<file path="src/rtl/sail_mem_pkg.sv">
// Shared definitions for the store buffer: access-code bit positions, FIFO entry
// layout, memory-port FSM states and load-path decisions.
package sail_mem_pkg;

  localparam int ADDR_W = 32;
  localparam int DATA_W = 32;
  localparam int MASK_W = 4;

  localparam int MASK_BYTE   = 0;
  localparam int MASK_HALF   = 1;
  localparam int MASK_WORD   = 2;
  localparam int MASK_SIGNED = 3;

  typedef struct packed {
    logic [ADDR_W-1:0] addr;
    logic [DATA_W-1:0] wdata;
    logic [MASK_W-1:0] sign_mask;
  } sb_entry_t;

  typedef enum logic [1:0] {
    PORT_IDLE,
    PORT_RD_WAIT,
    PORT_WR_WAIT
  } port_state_t;

  typedef enum logic [1:0] {
    LOAD_ISSUE,
    LOAD_DRAIN,
    LOAD_FORWARD
  } load_path_t;

endpackage

</file>
<file path="src/rtl/store_buffer_fifo.sv">
// Circular store FIFO: entry storage, head/tail/count bookkeeping and a per-slot
// word-address match vector against a probe address (only live slots can match).
module store_buffer_fifo
  import sail_mem_pkg::*;
#(
  parameter int DEPTH = 4,
  parameter int PTR_W = $clog2(DEPTH)
) (
  input  logic              clk,
  input  logic              reset,
  input  logic              push,
  input  logic              pop,
  input  sb_entry_t         push_entry,
  input  logic [ADDR_W-3:0] probe_word,
  output sb_entry_t         entries [DEPTH],
  output logic [PTR_W-1:0]  head,
  output logic [PTR_W:0]    count,
  output logic [DEPTH-1:0]  match
);

  sb_entry_t        store [DEPTH];
  logic [PTR_W-1:0] tail;

  // Storage holds no reset: slots only become visible through count.
  always_ff @(posedge clk) begin
    if (push) store[tail] <= push_entry;
  end

  always_ff @(posedge clk or posedge reset) begin
    if (reset) begin
      head  <= '0;
      tail  <= '0;
      count <= '0;
    end else begin
      if (push) tail <= tail + PTR_W'(1);
      if (pop)  head <= head + PTR_W'(1);
      case ({push, pop})
        2'b10:   count <= count + (PTR_W+1)'(1);
        2'b01:   count <= count - (PTR_W+1)'(1);
        default: count <= count;
      endcase
    end
  end

  // A slot is live when its distance from head is below count.
  always_comb begin
    match = '0;
    for (int i = 0; i < DEPTH; i++) begin
      match[i] = ({1'b0, PTR_W'(i) - head} < count) &&
                 (store[i].addr[ADDR_W-1:2] == probe_word);
    end
  end

  assign entries = store;

endmodule

</file>
<file path="src/rtl/store_buffer.sv">
// Posted-store buffer between the core load/store path and data memory.
// Define STORE_BUFFER_FWD_EN to serve word loads from a matching buffered word store.
module store_buffer
  import sail_mem_pkg::*;
#(
  parameter int DEPTH = 4,
  parameter int PTR_W = $clog2(DEPTH)
) (
  input  logic              clk,
  input  logic              reset,
  input  logic              core_memwrite,
  input  logic              core_memread,
  input  logic [ADDR_W-1:0] core_addr,
  input  logic [DATA_W-1:0] core_wdata,
  input  logic [MASK_W-1:0] core_sign_mask,
  output logic [DATA_W-1:0] core_rdata,
  output logic              core_stall,
  output logic              mem_req,
  output logic              mem_we,
  output logic [ADDR_W-1:0] mem_addr,
  output logic [DATA_W-1:0] mem_wdata,
  output logic [MASK_W-1:0] mem_sign_mask,
  input  logic              mem_ready,
  input  logic [DATA_W-1:0] mem_rdata,
  output logic              sb_empty
);

  sb_entry_t        entries [DEPTH];
  sb_entry_t        head_entry;
  sb_entry_t        txn;
  logic [PTR_W-1:0] head;
  logic [PTR_W:0]   count;
  logic [DEPTH-1:0] match;
  logic             push, pop, full, any_match;
  logic             load_done, load_armed, load_pending;
  logic             fwd_hit, fwd_fire;
  logic             launch_rd, launch_wr, rd_done;
  logic             txn_we;
  load_path_t       path;
  port_state_t      state, next_state;

  store_buffer_fifo #(.DEPTH(DEPTH), .PTR_W(PTR_W)) u_fifo (
    .clk        (clk),
    .reset      (reset),
    .push       (push),
    .pop        (pop),
    .push_entry ('{addr: core_addr, wdata: core_wdata, sign_mask: core_sign_mask}),
    .probe_word (core_addr[ADDR_W-1:2]),
    .entries    (entries),
    .head       (head),
    .count      (count),
    .match      (match)
  );

  assign full         = (count == (PTR_W+1)'(DEPTH));
  assign sb_empty     = (count == '0);
  assign push         = core_memwrite & ~full;
  assign head_entry   = entries[head];
  assign any_match    = |match;
  assign load_pending = core_memread & ~load_done;
  assign core_stall   = (core_memwrite & full) | (core_memread & ~load_done);

`ifdef STORE_BUFFER_FWD_EN
  logic [PTR_W-1:0]  fwd_idx;
  logic [DATA_W-1:0] fwd_data;

  // Walk oldest to youngest so the last live match wins.
  always_comb begin
    fwd_idx = head;
    for (int k = 0; k < DEPTH; k++) begin
      if (match[head + PTR_W'(k)]) fwd_idx = head + PTR_W'(k);
    end
  end

  assign fwd_hit  = any_match & core_sign_mask[MASK_WORD] & entries[fwd_idx].sign_mask[MASK_WORD];
  assign fwd_data = entries[fwd_idx].wdata;
`else
  assign fwd_hit = 1'b0;
`endif

  always_comb begin
    path = LOAD_ISSUE;
    if (fwd_hit)        path = LOAD_FORWARD;
    else if (any_match) path = LOAD_DRAIN;
  end

  assign fwd_fire = load_pending & (path == LOAD_FORWARD);

  always_ff @(posedge clk or posedge reset) begin
    if (reset) state <= PORT_IDLE;
    else       state <= next_state;
  end

  // A load only launches once armed, i.e. one cycle after it was first seen.
  always_comb begin
    next_state = state;
    mem_req    = 1'b0;
    launch_rd  = 1'b0;
    launch_wr  = 1'b0;
    pop        = 1'b0;
    rd_done    = 1'b0;
    case (state)
      PORT_IDLE: begin
        if (load_armed && load_pending && path == LOAD_ISSUE) begin
          launch_rd  = 1'b1;
          mem_req    = 1'b1;
          next_state = PORT_RD_WAIT;
        end else if (count != '0) begin
          launch_wr  = 1'b1;
          mem_req    = 1'b1;
          next_state = PORT_WR_WAIT;
        end
      end
      PORT_RD_WAIT: begin
        if (mem_ready) begin
          rd_done    = 1'b1;
          next_state = PORT_IDLE;
        end
      end
      PORT_WR_WAIT: begin
        if (mem_ready) begin
          pop        = 1'b1;
          next_state = PORT_IDLE;
        end
      end
      default: next_state = PORT_IDLE;
    endcase
  end

  always_comb begin
    mem_we        = txn_we;
    mem_addr      = txn.addr;
    mem_wdata     = txn.wdata;
    mem_sign_mask = txn.sign_mask;
    if (launch_rd) begin
      mem_we        = 1'b0;
      mem_addr      = core_addr;
      mem_wdata     = '0;
      mem_sign_mask = core_sign_mask;
    end else if (launch_wr) begin
      mem_we        = 1'b1;
      mem_addr      = head_entry.addr;
      mem_wdata     = head_entry.wdata;
      mem_sign_mask = head_entry.sign_mask;
    end
  end

  // Transaction fields are held from launch until completion.
  always_ff @(posedge clk or posedge reset) begin
    if (reset) begin
      txn        <= '0;
      txn_we     <= 1'b0;
      load_done  <= 1'b0;
      load_armed <= 1'b0;
      core_rdata <= '0;
    end else begin
      if (launch_rd || launch_wr) begin
        txn_we <= mem_we;
        txn    <= '{addr: mem_addr, wdata: mem_wdata, sign_mask: mem_sign_mask};
      end
      load_done  <= rd_done | fwd_fire;
      load_armed <= load_pending & ~(rd_done | fwd_fire);
      if (rd_done) core_rdata <= mem_rdata;
`ifdef STORE_BUFFER_FWD_EN
      else if (fwd_fire) core_rdata <= fwd_data;
`endif
    end
  end

endmodule
</file>
<file path="config.mk">
export PLATFORM = ihp-sg13g2
export DESIGN_NAME = store_buffer
export DESIGN_NICKNAME = d
export VERILOG_FILES = /design/src/rtl/sail_mem_pkg.sv /design/src/rtl/store_buffer_fifo.sv /design/src/rtl/store_buffer.sv
export SDC_FILE = /design/constraint.sdc
export NUM_CORES = 1
export LEC_CHECK = 0
export BUFFER_PORTS_ARGS = -buffer_cell sg13g2_buf_2
export CORE_MARGIN = 17
export CORE_UTILIZATION = 59
export CTS_CLUSTER_SIZE = 5
export DETAILED_ROUTE_END_ITERATION = 10
export PLACE_DENSITY_LB_ADDON = 0.12
export SLEW_MARGIN = 20
export SYNTH_ARGS = -nofsm -noshare
export SYNTH_HDL_FRONTEND = slang
export SYNTH_SLANG_ARGS = --single-unit
</file>
<file path="constraint.sdc">
create_clock -name clk -period 3.75 [get_ports clk]
set_clock_uncertainty 0.2 [all_clocks]
set_input_delay 1.125 -clock clk [delete_from_list [all_inputs] [get_ports clk]]
set_output_delay 1.125 -clock clk [all_outputs]
set_load 0.02 [all_outputs]
</file>
Yosys cells after proc, flatten, opt, wreduce, memory -nomap -nowiden
Cells that the tools add are included.
{"block": "totals", "reg_bits": 384, "elab_cells": 108, "inputBits": 105, "output_inout_bits": 104}
{"block": "classes", "bitwise": 12, "n_reduce_logical": 16, "n_eq_ne": 12, "magnitude_cmp": 7, "n_mux": 30, "n_addsub": 8}
{"cell": "272-bit bitwise mux", "count": 1}
{"cell": "68-bit two-way mux", "count": 3}
{"cell": "68-bit binary-select mux with 2-bit select", "count": 1}
{"cell": "68-bit demux with 2-bit select", "count": 1}
{"cell": "32-bit two-way mux", "count": 4}
{"cell": "30-bit == test", "count": 4}
{"cell": "1-bit two-way mux", "count": 13}
{"cell": "2-bit by 3-bit less-than comparator with 1-bit output", "count": 4}
{"cell": "4-bit two-way mux", "count": 2}
{"cell": "1-bit logical AND", "count": 7}
{"cell": "2-bit == test (second input constant)", "count": 3}
{"cell": "3-bit greater-or-equal comparator (second input constant)", "count": 2}
{"cell": "2-bit two-way mux", "count": 3}
{"cell": "2-bit inverter with 3-bit output", "count": 2}
{"cell": "3-bit case mux with 2 select lines", "count": 1}
{"cell": "1-bit bitwise AND", "count": 5}
{"cell": "2-bit by 1-bit adder with 2-bit output (second input constant)", "count": 2}
{"cell": "2-bit by 1-bit == test with 1-bit output (second input constant)", "count": 2}
{"cell": "2-bit logical NOT", "count": 2}
{"cell": "2-bit case mux with 2 select lines", "count": 1}
{"cell": "4-bit OR reduction", "count": 1}
{"cell": "1-bit by 2-bit subtractor with 2-bit output (first input constant)", "count": 2}
{"cell": "2-bit subtractor (first input constant)", "count": 2}
{"cell": "3-bit by 1-bit adder with 3-bit output (second input constant)", "count": 1}
{"cell": "other kinds (13)", "count": 16}

Depth between registers and ports, before layout
Gate-level depths: netlist of run 1.
{"block": "depth", "depth_word": 11, "depth_mapped": 12, "depth_no_buf": 7}

Modules after synthesis
Synthesis of run 1 repeated with hierarchy kept, for this count alone.
{"block": "hier_totals", "cells_unflattened": 1308, "area_unflattened_um2": 34974.3}
{"module": "store_buffer_fifo", "seq_area_each_um2": 13667.9, "cells_per_inst": 821, "area_each_um2": 22585.6, "instances": 1}
{"module": "store_buffer", "seq_area_each_um2": 5143.8, "cells_per_inst": 487, "area_each_um2": 12388.7, "instances": 1}

Worst setup path before layout of run 1
No wires, ideal clock.
{"block": "synth_timing", "kind": "input-to-output", "start": "input core_addr[31]", "end": "output mem_addr[0]", "slack_ns": -0.024, "stages": 11, "arrival_ns": 2.449, "path_cell_list": "buf_8 -> xnor2_1 -> nand4_1 -> nor4_2 -> nand4_1 -> and4_1 -> buf_4 -> and2_1 -> buf_8 -> buf_8 -> a221oi_1"}
{"block": "synth_via", "elab_chain_len": 10, "elab_cells_between_ends": 18}
{"item": "from (decl)", "line_no": "store_buffer.sv:13", "text": "input logic [ADDR_W-1:0] core_addr,"}
{"item": "30-bit == test", "line_no": "store_buffer_fifo.sv:50", "text": "(store[i].addr[ADDR_W-1:2] == probe_word);"}
{"item": "1-bit logical AND", "line_no": "store_buffer_fifo.sv:49", "text": "match[i] = ({1'b0, PTR_W'(i) - head} < count) &&"}
{"item": "4-bit OR reduction *", "line_no": "store_buffer.sv:59", "text": "assign any_match = |match;"}
{"item": "1-bit two-way mux *", "line_no": "store_buffer.sv:84", "text": "else if (any_match) path = LOAD_DRAIN;"}
{"item": "2-bit logical NOT *", "line_no": "store_buffer.sv:104", "text": "if (load_armed && load_pending && path == LOAD_ISSUE) begin"}
{"item": "1-bit logical AND *", "line_no": "store_buffer.sv:104"}
{"item": "1-bit two-way mux", "line_no": "store_buffer.sv:104"}
{"item": "1-bit two-way mux", "line_no": "store_buffer.sv:102", "text": "case (state)"}
{"item": "32-bit two-way mux", "line_no": "store_buffer.sv:140", "text": "end else if (launch_wr) begin"}
{"item": "32-bit two-way mux *", "line_no": "store_buffer.sv:135", "text": "if (launch_rd) begin"}
{"item": "to (decl)", "line_no": "store_buffer.sv:20", "text": "output logic [ADDR_W-1:0] mem_addr,"}
Mark *: on every way between the ends. The rest lies on a longest branch, timed or not.

Worst setup path after layout of run 1
{"block": "layout_timing", "start": "input core_addr[6]", "end": "output mem_addr[5]"}
The elaborated chain is that of the path after synthesis.

==> results of run 1 <==
-- where the power goes --
part	total [mW]	switching, mW	internal (mW)
registers	9.17	0.815	8.36
clock network	5.22	1.49	3.72
logic	7.86	3.68	4.18
total	22.2	5.98	16.3
-- sequential cells by signal (all words and copies together) (netlist names), 2 cells and up --
| register | cells |
|---|---|
| u_fifo.entries | 272 |
| txn | 68 |
| u_fifo.count | 3 |
| state | 2 |
| u_fifo.tail | 2 |
| core_rdata | 32 |
| u_fifo.head | 2 |
-- cells by family after synthesis --
family | after synthesis | share of synthesized area, %
other | 1 | 0.0202
DFF | 384 | 52.4
xor gates and xnor gates | 127 | 5.14
and+or+nand+nor | 226 | 5.50
buffers and inverters | 244 | 7.88
AOI/OAI and AO/OA | 308 | 9.04
muxes | 320 | 20.0
-- worst paths after layout --
kind | start | to
setup / recovery | core_addr[6] | mem_addr[5]
hold / removal | u_fifo.entries[68]$_DFFE_PP_ | u_fifo.entries[68]$_DFFE_PP_
setup reg to reg | u_fifo.entries[42]$_DFFE_PP_ | state[1]$_DFFE_PP0P_
hold reg to reg | u_fifo.entries[68]$_DFFE_PP_ | u_fifo.entries[68]$_DFFE_PP_
max in group asynchronous | reset | txn[56]$_DFFE_PP0P_
min in group asynchronous | reset | core_rdata[14]$_DFFE_PP0P_
-- critical path: cells and delay by family --
family	cells	cell delay, ps
AOI/OAI and AO/OA	2	300
buffers and inverters	7	740
xor gates and xnor gates	1	240
and+or+nand+nor	4	810
-- final cells by class --
class                           instances  area, um^2
Clock buffer                           97        4380
Clock inverter                          1        5.44
Fill cell                            2186       13200
Inverter                               82         446
Multi-Input combinational cell        981       14400
Sequential cell                       384       18800
Tie cell                              272        1970
Timing Repair Buffer                  615        6300
-- cells in the final DEF, fill, tap and decap left out, types with 68 or more instances in the layout --
master | netlist | routed
a21oi_1 | 107 | 73
mux4_1 | 68 | 68
buf_1 | 38 | 302
buf_2 | 42 | 231
nand2_1 | 113 | 113
a221oi_1 | 80 | 80
inv_1 | 82 | 83
dfrbpq_1 | 384 | 384
mux2_1 | 252 | 251
o21ai_1 | 116 | 116
buf_16 | 2 | 110
xnor2_1 | 120 | 120
tiehi | 1 | 272
-- what timing repair did --
| item | in CTS | in global routing |
|---|---|---|
| endpoints found under the setup margin | 70 | 72 |
| setup buffers | 78 | 8 |
| gates resized for setup | 96 | 35 |
| hold buffers | 0 | 0 |
| pin swaps | 34 | 20 |
-- stage by stage --
stage | area (um^2) | setup WS (ps) | util (%) | total power [mW]
after CTS | 46200 | -457 | 77.5 | 22.1
after floorplan | 37800 | 0.628 | - | 14.0
after global routing | 46300 | -887 | 77.8 | 23.2
after detailed placement | 40400 | -767 | 67.9 | 16.3
after global placement | 40400 | -620 | 67.9 | 16.0
final | 46300 | -802 | 77.8 | 22.2
-- routing by layer --
| metal | vias up | wire length (um) | global-route usage, % | part of all wire (%) |
|---|---|---|---|---|
| Metal1 | 7533 | - | - | - |
| Metal5 | - | 147 | 0 | 0.19 |
| Metal3 | 571 | 34300 | 20.6 | 44 |
| Metal4 | 14 | 4340 | 0.799 | 5.6 |
| Metal2 | 7150 | 39300 | 31.1 | 50 |
==> out/results.tsv, run 1 <==
metric	value	unit
die_w	281	um
tap_cells	0	
synth_ff_type	dfrbpq_1	
gp_congestion	0.504	
dp_cells	2275	
core	59600	um^2
netlist_area	35900	um^2
crit_slowest_cell	nand4_1	
die_h	281	um
fmax	220	MHz
crit_type	in2out	
hp-class	reg2reg	
wl	78100	um
powerDensity	480	nW/um^2
synth_top_area_cell	dfrbpq_1	
slew-limit-headroom	83.3	%
antenna_cells	0	
rsz0062_at_grt	true	
holdWs	78.6	ps
design.portCount	209	
final_cells	2432	
cts.sinks	384	
clockRootBuffer	buf_8	
synth.yosys.seq_area_share	52.4	%
num_rows	64	
syn_avg_cell_area	22.3	um^2
hold_viol_final	0	
initial_core_util	60.2	%
status	finished, violations left	
numPortBuffers	208	
drive_gt1_share	18.6	%
fin_crit	4550	ps
crit_chain	buf_2 -> xnor2_1 -> nand4_1 -> nor4_2 -> nand4_1 -> nand4_1 -> buf_1 -> o21ai_1 -> buf_8 -> buf_16 -> buf_1 -> a221oi_1 -> buf_2 -> buf_8	
grt_max_degree	17	
syn_inst	1610	
clk_pin_slew	20	ps
htree_levels	4	
arrival	3230	ps
failed_checks	fanout limit, setup timing	
drc_errors	0	
die_area	78700	um^2
peakVddDrop	16.4	mV
cp_max_fo	6	
yosysMostFrequentCell	dfrbpq_1	
viasPerCell	6.28	
grt_pass1_vias	15800	
rrSetupSlack	30	ps
cpPeakStageDelay	290	ps
numCtsBuffers	94	
grt_pass1_wl	117000	um
drt_pass1_iterations	5	
whs_path_depth	2	
maxCapViolations	0	
synthTopCellsByCount	384 x dfrbpq_1, 252 x mux2_1, 120 x xnor2_1	
synth_top_area_share	52.4	%
antenna_found_initial	0	
dpl.hpwl	57300	um
fin_setup_tns	-52600	ps
crit_required	2420	ps
ant_nets	0	
ys_warn_count	1	
crit_top_cell	nand4_1	
finalCritPeriodShare	121	%
overflow	0	
clockBufferDepth	3	
syn_to_final_growth	29.2	%
yosys-top-cells-area	dfrbpq_1 52%, mux2_1 13%, mux4_1 7.2%	
drv_fanout	1	
layout.nets	2535	
grt.total_usage	12.8	%
maxSlewViolCount	0	
postLayoutSetupSlackWorst	-802	ps
vias	15300	
synth-seq-cells	384	
wl_per_cell	32.1	um
drt_iter0_markers	1018	
end_kind	output pin	
p_leak	1270	nW
tritoncts	done	
worst_setup_path_start_kind	input pin	
synth_cell_types	31	
clk_latency	410	ps
worstRegToRegCells	35	
setup_viol_count_final	71	
worst_pin_slew	419	ps
(Power assumes the default switching activity.)
==> run 2, diff against run 1 <==
- PLACE_DENSITY_LB_ADDON: 0.12 -> 0.25
==> run 2 against run 1 <==
Against the previous run:
- sequential share of layout area about the same
- first-iteration DRC count increased by 3.0%
- the flow still finishes with violations (fanout limit, setup timing)
- maximum frequency increased by 3.0%
- clock power about the same
- die area unchanged
- largest cell class unchanged
- final area about the same
- critical endpoint is now mem_addr[0]
- flip-flop and latch count unchanged
- sequential power about the same
==> out/results.tsv, run 2 (synthesis results as in run 1) <==
metric	value	unit
final_common_cell	dfrbpq_1	
clk_pin_slew	20	ps
wl_metal3	33800	um
arrival	3100	ps
maxCapViolations	0	
crit_required	2420	ps
maxSlewViolCount	0	
antenna_found_initial	0	
grt_pass1_vias	15700	
fin_crit	4420	ps
clockBufferDepth	3	
slew-limit-headroom	82.5	%
numPortBuffers	208	
cp_max_fo	8	
syn_to_final_growth	29.1	%
clk_latency	400	ps
initial_core_util	60.2	%
design.portCount	209	
finalCritPeriodShare	118	%
worst_setup_path_start_kind	input pin	
hold_buffers	0	
ant_nets	0	
drive_gt1_share	17.7	%
wirelength_metal2	40900	um
cts.sinks	384	
powerDensity	476	nW/um^2
status	finished, violations left	
end_kind	output pin	
antenna_cells	0	
die_h	281	um
hp-class	reg2reg	
gp_congestion	0.508	
clockRootBuffer	buf_8	
setup_viol_count_final	71	
wl_metal4	3960	um
htree_levels	4	
p_leak	1270	nW
holdWs	83.2	ps
overflow	0	
tritoncts	done	
numCtsBuffers	94	
layout.nets	2550	
core	59600	um^2
grt_max_degree	17	
failed_checks	fanout limit, setup timing	
final_util	77.7	%
grt_pass1_wl	117000	um
wl_per_cell	32.2	um
viasPerCell	6.19	
wl	78700	um
place_ws	-531	ps
dpl.hpwl	57300	um
tap_cells	0	
rsz0062_at_grt	true	
drv_fanout	1	
vias	15200	
drt_iter0_markers	1049	
crit_type	in2out	
final_cell_mix	384 x dfrbpq_1, 326 x buf_1, 272 x tiehi	
largest_reg_flops	272	
postLayoutSetupSlackWorst	-671	ps
hold_viol_final	0	
die_w	281	um
worst_pin_slew	440	ps
fmax	226	MHz
grt.total_usage	12.8	%
drc_errors	0	
num_rows	64	
die_area	78700	um^2
peakVddDrop	8.12	mV
drt_pass1_iterations	5	
==> run 2: changes by cell type in the layout (fill, tap and decap cells not counted), moves of 3 or more <==
cell and change:
a21oi_1 +13, a21oi_2 -13, buf_1 +24, buf_16 -5
buf_2 -13, buf_4 +3, buf_8 +6
==> run 2: cell type report <==
class	instances	area, um^2
tie	272	1970
multi-input combinational	981	14400
fill	2159	13300
inverter	82	446
clock buffer	97	4380
timing repair buffer	630	6310
sequential	384	18800
clock inverter	1	5.44
==> run 2: what timing repair did <==
| item | 4_1_cts | 5_1_grt |
|---|---|---|
| pin swaps | 42 | 34 |
| endpoints found under the setup margin | 70 | 71 |
| resized for setup | 100 | 40 |
| setup buffers | 81 | 24 |
==> run 2: final timing paths <==
kind / slack [ps] / cells after the start / to / startpoint
setup / recovery: -670 / 15 / mem_addr[0] / core_addr[4]
hold / removal: 80 / 2 / u_fifo.entries[1]$_DFFE_PP_ / u_fifo.entries[1]$_DFFE_PP_
setup reg to reg: 100 / 35 / state[1]$_DFFE_PP0P_ / u_fifo.count[1]$_DFFE_PP0P_
hold reg to reg: 80 / 2 / u_fifo.entries[1]$_DFFE_PP_ / u_fifo.entries[1]$_DFFE_PP_
max in group asynchronous: 1670 / 6 / txn[34]$_DFFE_PP0P_ / reset
min in group asynchronous: 980 / 3 / core_rdata[23]$_DFFE_PP0P_ / reset
==> run 2: routing by layer <==
metal   share of wire, %  vias to the layer above  global-route usage [%]
Metal1                 -                     7537                       -
Metal2                52                     7101                    31.7
Metal3                43                      498                    19.8
Metal4               5.0                       17                    1.05
Metal5             0.092                        -                       0
==> run 2: per-stage QoR <==
| step | cells | TNS, ps | area, um^2 | power, mW |
|---|---|---|---|---|
| after global placement | 2273 | -30440 | 40300 | 16.0 |
| after global routing | 2447 | -48840 | 46300 | 22.9 |
| after floorplan | 1881 | 0 | 37800 | 14.0 |
| after detailed placement | 2273 | -31090 | 40300 | 16.2 |
| final | 2447 | -43180 | 46300 | 22.0 |
| after CTS | 2450 | -21190 | 46000 | 21.8 |
==> run 2: power by group <==
group,internal [mW],switching [mW],total (mW)
logic,4.01,3.62,7.63
clock network,3.72,1.50,5.22
registers,8.36,0.828,9.19
==> run 2: worst max-delay path, stage by stage <==
cell and delay [ps]:
buf_16 60, buf_8 70, xnor2_1 150, nand4_1 170, buf_2 130, nor4_2 140, nand4_1 170, buf_1 130
nand4_1 80, buf_1 100, o21ai_1 140, buf_8 160, buf_16 90, a221oi_1 220, buf_2 170
